## config.mk

```make
export PLATFORM = ihp-sg13g2
export DESIGN_NAME = lcd_frame_scanner
export DESIGN_NICKNAME = d
export VERILOG_FILES = /design/src/rtl/lcd_frame_scanner.sv
export SDC_FILE = /design/constraint.sdc
export NUM_CORES = 1
export LEC_CHECK = 0
export ABC_AREA = 1
export ABC_CLOCK_PERIOD_IN_PS = 3250
export BUFFER_PORTS_ARGS = -buffer_cell sg13g2_buf_2
export CAP_MARGIN = 20
export CORE_MARGIN = 20
export CORE_UTILIZATION = 35
export CTS_BUF_LIST = sg13g2_buf_8
export CTS_CLUSTER_SIZE = 4
export DETAILED_ROUTE_END_ITERATION = 6
export PLACE_DENSITY = 0.6
export SKIP_CTS_REPAIR_TIMING = 1
export SLEW_MARGIN = 20
export SYNTH_ARGS = -nofsm -noshare
export SYNTH_HDL_FRONTEND = slang
export SYNTH_SLANG_ARGS = --single-unit
```

## constraint.sdc

```tcl
create_clock -name clock -period 3.25 [get_ports clock]
set_input_delay 0.1625 -clock clock [delete_from_list [all_inputs] [get_ports clock]]
set_output_delay 0.1625 -clock clock [all_outputs]
set_load 0.05 [all_outputs]
```

## src/rtl/lcd_frame_scanner.sv

```systemverilog
// Raster-order frame scanner: drives x/y to the bitmap generators, waits out the ROM latency,
// and hands one RGB565 word per pixel to the LCD writer. Define SCANNER_ABORT_EN to add an abort input.
module lcd_frame_scanner #(
    parameter int          WIDTH          = 240,
    parameter int          HEIGHT         = 320,
    parameter int          BITS_WIDTH     = 8,
    parameter int          BITS_HEIGHT    = 9,
    parameter int          BITMAP_LATENCY = 1,
    parameter logic [15:0] FG_COLOUR      = 16'hFFFF,
    parameter logic [15:0] BG_COLOUR      = 16'h0000
) (
    input  logic                   clock,
    input  logic                   reset,
    input  logic                   start,
`ifdef SCANNER_ABORT_EN
    input  logic                   abort,
`endif
    output logic                   busy,
    output logic                   frameDone,
    output logic [BITS_WIDTH-1:0]  xAddLCD,
    output logic [BITS_HEIGHT-1:0] yAddLCD,
    input  logic                   bitmapPixEN,
    output logic [15:0]            pixelData,
    output logic                   pixelWrite,
    input  logic                   pixelReady
);

    typedef enum logic [1:0] {S_IDLE, S_WAIT, S_WRITE, S_DONE} state_t;

    localparam logic [2:0]             LAT    = 3'(BITMAP_LATENCY);
    localparam logic [BITS_WIDTH-1:0]  X_LAST = BITS_WIDTH'(WIDTH - 1);
    localparam logic [BITS_HEIGHT-1:0] Y_LAST = BITS_HEIGHT'(HEIGHT - 1);

    state_t                   state_reg, state_next;
    logic [2:0]               cnt_reg, cnt_next;
    logic [BITS_WIDTH-1:0]    x_reg, x_next;
    logic [BITS_HEIGHT-1:0]   y_reg, y_next;
    logic [15:0]              data_reg, data_next;
    logic                     write_reg, write_next;
    logic                     busy_reg, busy_next;
    logic                     done_reg, done_next;
    logic                     abort_req;

`ifdef SCANNER_ABORT_EN
    assign abort_req = abort;
`else
    assign abort_req = 1'b0;
`endif

    always_ff @(posedge clock or posedge reset) begin
        if (reset) begin
            state_reg <= S_IDLE;
            cnt_reg   <= 3'd0;
            x_reg     <= '0;
            y_reg     <= '0;
            data_reg  <= BG_COLOUR;
            write_reg <= 1'b0;
            busy_reg  <= 1'b0;
            done_reg  <= 1'b0;
        end else begin
            state_reg <= state_next;
            cnt_reg   <= cnt_next;
            x_reg     <= x_next;
            y_reg     <= y_next;
            data_reg  <= data_next;
            write_reg <= write_next;
            busy_reg  <= busy_next;
            done_reg  <= done_next;
        end
    end

    always_comb begin
        state_next = state_reg;
        cnt_next   = cnt_reg;
        x_next     = x_reg;
        y_next     = y_reg;
        data_next  = data_reg;
        write_next = write_reg;
        busy_next  = busy_reg;
        done_next  = 1'b0;
        case (state_reg)
            S_IDLE: begin
                if (start) begin
                    x_next     = '0;
                    y_next     = '0;
                    cnt_next   = LAT;
                    busy_next  = 1'b1;
                    state_next = S_WAIT;
                end
            end
            S_WAIT: begin
                if (abort_req) begin
                    x_next     = '0;
                    y_next     = '0;
                    busy_next  = 1'b0;
                    write_next = 1'b0;
                    state_next = S_IDLE;
                end else if (cnt_reg != 3'd0) begin
                    cnt_next = cnt_reg - 3'd1;
                end else begin
                    // Last WAIT cycle: the bitmap output now reflects the current address.
                    data_next  = bitmapPixEN ? FG_COLOUR : BG_COLOUR;
                    write_next = 1'b1;
                    state_next = S_WRITE;
                end
            end
            S_WRITE: begin
                // Abort wins over a same-cycle handshake, so that pixel is never counted.
                if (abort_req) begin
                    x_next     = '0;
                    y_next     = '0;
                    busy_next  = 1'b0;
                    write_next = 1'b0;
                    state_next = S_IDLE;
                end else if (pixelReady) begin
                    write_next = 1'b0;
                    cnt_next   = LAT;
                    if (x_reg == X_LAST && y_reg == Y_LAST) begin
                        done_next  = 1'b1;
                        state_next = S_DONE;
                    end else begin
                        state_next = S_WAIT;
                        if (x_reg == X_LAST) begin
                            x_next = '0;
                            y_next = y_reg + BITS_HEIGHT'(1);
                        end else begin
                            x_next = x_reg + BITS_WIDTH'(1);
                        end
                    end
                end
            end
            default: begin
                busy_next  = 1'b0;
                state_next = S_IDLE;
            end
        endcase
    end

    assign busy       = busy_reg;
    assign frameDone  = done_reg;
    assign xAddLCD    = x_reg;
    assign yAddLCD    = y_reg;
    assign pixelData  = data_reg;
    assign pixelWrite = write_reg;

endmodule

```

Yosys cells after proc, flatten, opt, wreduce, memory -nomap -nowiden --
Index checks and enable logic that the tools add are counted.
Word-level totals: register bits 41, logic and storage cells 65, output and inout port bits 36
Cells by class: reduce and logical (&&, ||, !) cells 14, bitwise logic cells 2, multiplexer cells 28, add/sub/neg operators 3, equality and inequality tests 10
Operators by type and width (count):
- 9-bit two-way mux | 4
- 8-bit two-way mux | 4
- 9-bit one-hot mux with 2 select lines | 1
- 16-bit two-way mux | 1
- 8-bit one-hot mux with 2 select lines | 1
- 2-bit inequality test (second input constant) | 6
- 9-bit by 1-bit adder with 9-bit output (second input constant) | 1
- 9-bit equality test (second input constant) | 1
- 3-bit two-way mux | 3
- 3-bit one-hot mux with 3 select lines | 1
- 8-bit by 1-bit adder with 8-bit output (second input constant) | 1
- 8-bit equality test (second input constant) | 1
- 2-bit two-way mux | 4
- 4-bit AND reduction | 2
- 1-bit two-way mux | 6
- 2-bit one-hot mux with 3 select lines | 1
- 3-bit AND reduction | 2
- 3-bit nonzero test | 2
- 5-bit AND reduction | 1
- 1-bit one-hot mux with 2 select lines | 2
- 2-bit AND reduction | 2
- 2-bit nonzero test | 2
- 3-bit by 1-bit subtractor with 3-bit output (second input constant) | 1
- 2-bit by 1-bit equality test with 1-bit output (second input constant) | 1
- other kinds (5) | 6

Logic depth before layout (Yosys ltp) --
Gate-level depths: netlist (run 1).
word-level depth 5, gate-level depth with buffers 11

Worst setup path after synthesis (run 1) --
OpenSTA, ideal clock, no wires.
path type register to register, start point register y_reg[0], in the netlist yAddLCD[0], end point register y_reg[0], in the netlist yAddLCD[0], setup time 0.127 ns, setup slack 1.959 ns, stages on the path, launching flop included 11, arrival time 1.164 ns, cell sequence dfrbpq_1 -> nand2_2 -> nor2b_2 -> nand3_1 -> nor2b_2 -> nand2_2 -> nand3_1 -> buf_8 -> buf_16 -> nand2_2 -> o21ai_1
On the way: word-level cells in the longest chain between the ends 5, elaborated cells between the ends (all ways) 9, classes of those cells add/sub (1); eq/ne (2); mux (4); reduce/logical (2)
RTL lines:
- start: declaration | RTL line 37 | logic [BITS_HEIGHT-1:0] y_reg, y_next;
- start signal: assignment | RTL line 64 | y_reg <= y_next;
- 9-bit by 1-bit adder with 9-bit output | RTL line 125 | y_next = y_reg + BITS_HEIGHT'(1);
- 9-bit two-way mux | RTL line 123 | if (x_reg == X_LAST) begin
- 9-bit two-way mux | RTL line 118 | if (x_reg == X_LAST && y_reg == Y_LAST) begin
- 9-bit two-way mux | RTL line 115 | end else if (pixelReady) begin
- 9-bit one-hot mux with 2 select lines | RTL line 81 | case (state_reg)
Several ways; a longest one is shown, not always the timed one. The select of a mux whose other input is x is not followed. A chain may end at the register's enable or synchronous reset.

Final worst setup path (run 1) --
start point register y_reg[0], in the netlist yAddLCD[0], end point register y_reg[1], in the netlist yAddLCD[1]
The elaborated chain is that of the path after synthesis.

==> results of run 1 <==
-- stage by stage --
stage / hold slack (ns) / std cells / util / power, mW / setup slack, ns
floorplan: 0.2605 / 177 / - / 1.142 / 1.959
global placement: 0.2817 / 207 / 0.4138 / 1.259 / 1.809
detailed placement: 0.2794 / 207 / 0.4138 / 1.260 / 1.771
CTS: 0.1949 / 214 / 0.4329 / 1.456 / 1.761
global route: 0.2009 / 214 / 0.4329 / 1.516 / 1.621
finish: 0.1981 / 214 / 0.4329 / 1.443 / 1.774
-- worst reg2reg max path, stage delays in order (launching register included) --
cell and delay, ns:
dfrbpq_1 0.23, nand2_2 0.09, nor2b_2 0.08, nand3_1 0.14, nor2b_2 0.14, nand2_2 0.10, nand3_1 0.06, buf_1 0.18
buf_1 0.19, nand2_1 0.07, o21ai_1 0.05
-- cell usage after synthesis --
cell,instances,area [um^2]
nor2_1,19,137.9
nor2b_2,2,25.40
nand2_1,27,196.0
nand2_2,7,76.20
xnor2_1,1,14.52
nor3_2,1,16.33
a22oi_1,2,21.70
inv_1,22,119.8
buf_16,1,45.36
nand2b_1,4,36.29
nor2b_1,5,45.36
buf_8,1,23.59
nand3b_1,1,12.70
o21ai_1,16,145.2
or2_2,1,10.89
buf_4,1,14.52
buf_1,15,108.9
nand3_1,8,72.58
nor2_2,1,10.89
mux2_1,1,18.14
dfrbpq_1,26,1274
a21oi_1,15,136.1
-- layer usage --
| layer | track usage | routed length [um] | up-vias |
|---|---|---|---|
| Metal5 | 0 | 0 | - |
| Metal4 | 0 | 34 | 0 |
| Metal3 | 0.06237 | 1795 | 4 |
| Metal2 | 0.1099 | 2757 | 472 |
| Metal1 | - | - | 644 |
-- power by group through the flow --
| stage | Clock (mW) | Combinational [mW] | Sequential, mW |
|---|---|---|---|
| detailed placement | 0 | 0.649 | 0.611 |
| floorplan | 0 | 0.430 | 0.712 |
| global route | 0.209 | 0.694 | 0.613 |
| finish | 0.192 | 0.647 | 0.605 |
| CTS | 0.197 | 0.653 | 0.606 |
| global placement | 0 | 0.650 | 0.608 |
-- kinds of logic (layout without fill, tap and decap cells) --
family / Yosys count / in the layout / synth area share
AOI/OAI and AO/OA: 33 / 33 / 0.1182
DFF: 26 / 26 / 0.4972
xor gates and xnor gates: 1 / 1 / 0.005666
muxes: 1 / 1 / 0.007082
and+or+nand+nor: 76 / 76 / 0.2500
buffers and inverters: 40 / 77 / 0.1218
-- final timing paths --
kind / startpoint / slack (ns) / cells past startpoint / end
hold / removal: pixelReady / 0.20 / 3 / frameDone
hold reg to reg: pixelWrite / 0.29 / 2 / pixelWrite
setup / recovery: yAddLCD[0] / 1.77 / 10 / yAddLCD[1]
min in group asynchronous: reset / 0.29 / 2 / cnt_reg[2]
setup reg to reg: yAddLCD[0] / 1.77 / 10 / yAddLCD[1]
max in group asynchronous: reset / 2.39 / 4 / yAddLCD[0]
-- area by class of cell --
class                   count  share of cell area
inverters                  22             0.04102
repair buffers             48              0.1442
multi-input cells         111              0.3344
clock inverters             2            0.003729
flip-flops and latches     26              0.4363
clock buffers               5             0.04040
==> results by group, run 1 <==
Setup path
  • Critical Path RT: 3.26 ns
  • Critical path arrival: 1.49 ns
  • Cells along the critical path: nand2_2, nor2b_2, nand3_1, nor2b_2, nand2_2, nand3_1, buf_1, buf_1, nand2_1, o21ai_1
  • Worst path max stage delay: 0.23 ns
  • CP max-delay cell: dfrbpq_1
  • CP Launch Type: flop
  • CP Max Fanout: 8
  • Largest delay contributor family on the critical path: simple AND/OR/NAND/NOR gates
  • Critical path capture point type: flop
  • Crit path kind: reg2reg
  • CP Buf/Inv Count: 2

Power and ir drop
  • Peak supply drop: approximately 8700 uV
  • P_sw: 592.7 uW
  • Clock network fraction of design power: 0.133
  • Static Leak: approximately 250 nW
  • Sw frac: 0.4107
  • Comb pwr share: 0.448
  • Pint: between 800 and 900 uW
  • Sequential power share: 0.419
  • Power per cell area: 494.4 nW/um^2

Flow run
  • Max cap viols: 0

Global routing
  • Vias in the first global route: around 1.2k
  • Remaining global-route overflow: 0
  • Antenna violations before repair: 0
  • Largest net degree at the start of global routing: 9
  • First-pass GRT wire length: 7250 um
  • Total GRT Usage: 0.04157

Yosys
  • Syn Inst Count: approximately 180
  • Synth warn: 1
  • Sequential-to-total area share from yosys stat: 0.4972
  • Post-Syn Area: 2562 um^2
  • Number of distinct library cells after synthesis: 22
  • Avg Inst Size Synth: 14.47 um^2
  • Post-synth net total: 182
  • FF+latch count, synth: 26

CTS
  • Clk pin slew, worst setup/hold paths: 0.03 ns
  • CTS tree: built
  • CTS H-tree lvls: 2
  • Total CTS buffers: 5
  • Clk Latency, worst-skew pair: 0.14 ns
  • Clk sinks: 26
  • Root Buffer: buf_8
  • Longest Clk Path Bufs: 2

Routing
  • Initial DRC Count: 34
  • First-pass iteration count of the detailed router: 4
  • Residual DRC: 0
  • Post-DR wirelength/cell: about 21 um
  • Via density: 5.234
  • Final ANT Viol Nets: 0
  • Via count: between 1k and 1.5k
  • Total Wirelength: 4588 um

Cells and area
  • Max reg flops: 9
  • Most frequent cells in the layout: buf_2 (40), nand2_1 (27), dfrbpq_1 (26)
  • Layout net count: 219
  • Area Overhead vs Synth: 13.95%
  • Antenna cell count: 0
  • Fin area: 2919 um^2
  • Most common cell after layout, fill and taps aside: buf_2
  • Fill count: 431
  • Area of the multi-input gates: 976.1 um^2
  • Flip-flop and latch area: 1274 um^2
  • Share of layout cells above drive strength 1: 0.2664

Placement
  • DPL Wire Length: 3769 um
  • Port bufs: 40
  • Placer congestion estimate: 0.4806
  • Placed Area: 2791 um^2

STA
  • Tcrit/Tclk final: 0.4542
  • Fmax: approximately 680 MHz
  • Clk_skew: ~0.0027 ns
  • Total negative setup slack: 0 ns
  • Max-fanout violation count: 0
  • Worst Tran Pin Value: approximately 0.25 ns
  • Fin. Hold Viols: 0
  • Finish-stage setup viols: 0
  • Min Tclk post-route: 1.476 ns
  • Fin. max-slew vios: 0
  • Relative slew slack: 0.8986
  • Unrepaired setup endpoints after global routing: false

Floorplan
  • Die width: 125.6 um
  • N_taps: 0
  • Row count: 21
  • Top Ports: 41
  • Core area: 6744 um^2
  • Initial Util: 0.3799
  • Die height: 125.6 um
  • Die Footprint: 15760 um^2

Outcome
  • Outcome: finished clean

Min path
  • Hold Path Class: in2reg
(Power assumes the default switching activity.)
==> run 2, diff against run 1 <==
- ABC_AREA: 1 -> 0
- ABC_CLOCK_PERIOD_IN_PS: 3250 -> 1250
- PLACE_DENSITY: 0.6 -> 0.62
- clock period: 3.25 -> 1.25 ns (I/O delays scaled with it)
==> run 2 against run 1 <==
  * Critical path depth fell by 3
  * Combinational power is 130% higher
  * Count of clock-buffer cells in the layout unchanged
  * Sequential share of layout area is 3.2 points lower
  * Largest power group unchanged
==> results by group, run 2 <==
Yosys
  • Leading area contributor after synthesis: dfrbpq_1
  • Top-count cell post-synth: dfrbpq_1
  • Most frequent cells after synthesis: dfrbpq_1 (26), buf_1 (16), nand2_1 (14)
  • Post-synth net total: 170 (-6.6%)
  • Post-synth top flop: dfrbpq_1
  • FF+latch count, synth: 26 (unchanged)
  • Top post-synthesis cells by area: dfrbpq_1 (49%), buf_1 (4.5%), nand2_1 (3.9%), mux2_1 (3.5%), nand3_1 (3.5%)
  • Syn Inst Count: 165 (-6.8%)
  • Top-area cell type share of the netlist area: 0.4913 (-0.005915)
  • Post-Syn Area: 2593 um^2 (+1.2%)
  • Synth warn: 1 (unchanged)
  • Avg Inst Size Synth: 15.71 um^2 (+8.6%)
  • Number of distinct library cells after synthesis: 26 (+18%)
  • Sequential-to-total area share from yosys stat: 0.4913 (-0.005915)

Flow run
  • Max cap viols: 0 (unchanged)

Power and ir drop
  • Power per cell area: 1099 nW/um^2 (+120%)
  • Pint: 2.144 mW (+150%)
  • Static Leak: 260.7 nW (+4.0%)
  • Comb pwr share: 0.435 (-0.013)
  • Sequential power share: 0.420 (about the same)
  • Clock network fraction of design power: 0.145 (+0.012)
  • Sw frac: 0.3870 (-0.02366)
  • Peak supply drop: 10050 uV (+16%)
  • P_sw: 1.354 mW (+130%)

STA
  • Worst Tran Pin Value: 0.2259 ns (-0.02820 ns)
  • Total negative setup slack: 0 ns (unchanged)
  • Clk_skew: 0.001879 ns (-0.0008024 ns)
  • Fin. max-slew vios: 0 (unchanged)
  • Relative slew slack: 0.9099 (+0.01125)
  • Fmax: 838.1 MHz (+24%)
  • Max-fanout violation count: 0 (unchanged)
  • Unrepaired setup endpoints after global routing: true
  • Finish-stage setup viols: 0 (unchanged)
  • Fin. Hold Viols: 0 (unchanged)
  • Min Tclk post-route: 1.193 ns (-0.2830 ns)
  • Tcrit/Tclk final: 0.9546 (+0.5004)

Floorplan
  • Die height: 126.1 um (+0.41%)
  • Die width: 126.1 um (+0.41%)
  • Core area: 7105 um^2 (+5.4%)
  • Die Footprint: 15890 um^2 (+0.82%)
  • Top Ports: 41 (unchanged)
  • Initial Util: 0.3649 (-0.01496)
  • Row count: 22 (+4.8%)
  • N_taps: 0 (unchanged)

Min path
  • Hold Path Sink: frameDone
  • Hold_sp: pixelReady
  • Hold Path Class: in2reg
  • Hold path cells: 2 (-1)

Cells and area
  • Most common cell after layout, fill and taps aside: buf_2
  • Max reg flops: 9 (unchanged)
  • Layout net count: 227 (+3.7%)
  • Flip-flop and latch area: 1288 um^2 (+1.1%)
  • Fill count: 436 (+1.2%)
  • Share of layout cells above drive strength 1: 0.2735 (+0.007187)
  • Area Overhead vs Synth: 22.74%
  • Most frequent cells in the layout: buf_2 (44), buf_1 (25), dfrbpq_1 (18)
  • Antenna cell count: 0 (unchanged)
  • Area of the multi-input gates: 1114 um^2 (+14%)
  • Non-filler instance count after layout: 223 (+4.2%)

Routing
  • Via density: 5.525 (+5.6%)
  • Residual DRC: 0 (unchanged)
  • Final ANT Viol Nets: 0 (unchanged)
  • First-pass iteration count of the detailed router: 4 (unchanged)
  • Initial DRC Count: 51 (+50%)
  • Post-DR wirelength/cell: 22.11 um (+3.1%)
  • Total Wirelength: 4931 um (+7.5%)
  • Via count: 1232 (+10%)

Setup path
  • Register-to-Register Setup Slack: 0.06 ns (-1.72 ns)
  • CP Max Fanout: 8 (unchanged)
  • R2R depth: 7 (-3)
  • CP Launch Type: flop
  • Critical path arrival: 1.22 ns (-0.27 ns)
  • Critical Path RT: 1.28 ns (-1.98 ns)
  • Reg2reg start: xAddLCD[2]
  • Reg-to-Reg End: yAddLCD[3]
  • Critical path capture point type: flop
  • Crit path kind: reg2reg

Global routing
  • First-pass GRT wire length: 7704 um (+6.3%)
  • Largest net degree at the start of global routing: 9 (unchanged)
  • Total GRT Usage: 0.04375 (+0.002181)
  • Remaining global-route overflow: 0 (unchanged)
  • Vias in the first global route: 1209 (+2.1%)
  • Antenna violations before repair: 0 (unchanged)

CTS
  • CTS H-tree lvls: 2 (unchanged)
  • Total CTS buffers: 5 (unchanged)
  • Clk sinks: 26 (unchanged)
  • Longest Clk Path Bufs: 2 (unchanged)
  • CTS tree: built
  • Clk pin slew, worst setup/hold paths: 0.03 ns (about the same)
  • Root Buffer: buf_8
  • Clk Latency, worst-skew pair: 0.14 ns (about the same)

Outcome
  • Outcome: finished clean

Placement
  • Total placed cells including tap cells: 212 (+2.4%)
  • Port bufs: 40 (unchanged)
  • DPL Wire Length: 4005 um (+6.3%)
  • Placer congestion estimate: 0.5004 (+4.1%)
## run 2: cell count changes in the layout (fill, tap and decap cells not counted), sizes merged, moves of 5 or more
cell and change:
o21ai -7, a21oi -9, nor3 +7, and3 +6, buf +21, nand2 -20, inv -9, a21o +5
nand4 +5, nor2 -11
## run 2: cells by family (layout without fill, tap and decap cells)
logic type / count (synthesis) / count (layout) / synth area share
and+or+nand+nor: 76 / 76 / 0.2743
buffers and inverters: 31 / 89 / 0.08608
muxes: 5 / 5 / 0.03499
xor gates and xnor gates: 3 / 3 / 0.01680
DFF: 26 / 26 / 0.4913
AOI/OAI and AO/OA: 24 / 24 / 0.09654
## run 2: power groups by stage
stage          Clock [mW]  Combinational (mW)  Sequential (mW)
2_1_floorplan           0               0.905             1.72
3_3_place_gp            0                1.52             1.48
3_5_place_dp            0                1.53             1.48
4_1_cts             0.519                1.53             1.47
5_1_grt             0.552                1.62             1.49
6_report            0.507                1.52             1.47
## run 2: worst max-delay path, cell delays in order, from the launching register on
cell and delay, ns:
dfrbpq_2 0.18, and4_1 0.18, nand4_1 0.12, a221oi_1 0.20
buf_2 0.16, buf_1 0.09, a21o_1 0.10, o21ai_1 0.04
## run 2: how the worst max path moves through the flow
stage	from	to	slack (ns)	cells after the start
finish	xAddLCD[2]	yAddLCD[3]	0.06	7
global route	xAddLCD[2]	yAddLCD[1]	-0.03	7
CTS	xAddLCD[3]	yAddLCD[1]	0.01	7
detailed placement	xAddLCD[3]	yAddLCD[1]	0.03	7
global placement	xAddLCD[3]	yAddLCD[1]	0.04	7
floorplan	xAddLCD[3]	yAddLCD[7]	-0.01	7
## run 2: layout make-up
cell class                      count  area share
Sequential cell                    26      0.4048
Timing Repair Buffer               69      0.1824
Multi-Input combinational cell    108      0.3501
Clock inverter                      3    0.005131
Inverter                           12     0.02052
Clock buffer                        5     0.03706
## run 2: layer usage
layer   vias up  share of wire  routed length, um  global-route usage
Metal5        -              0                  0                   0
Metal4        0         0.0089                 44                   0
Metal3       12           0.43               2130             0.06872
Metal2      529           0.56               2757              0.1117
Metal1      691              -                  -                   -
## run 2: metrics by stage
step / power, mW / hold slack (ns) / util / setup slack (ns) / cell area (um^2)
5_1_grt: 3.657 / 0.08614 / 0.4479 / -0.02966 / 3182
3_5_place_dp: 3.008 / 0.2401 / 0.4229 / 0.02705 / 3005
4_1_cts: 3.521 / 0.08414 / 0.4418 / 0.01283 / 3139
3_3_place_gp: 2.993 / 0.2410 / 0.4229 / 0.04447 / 3005
2_1_floorplan: 2.629 / 0.1490 / - / -0.01422 / 2607
6_report: 3.498 / 0.08906 / 0.4479 / 0.05676 / 3182
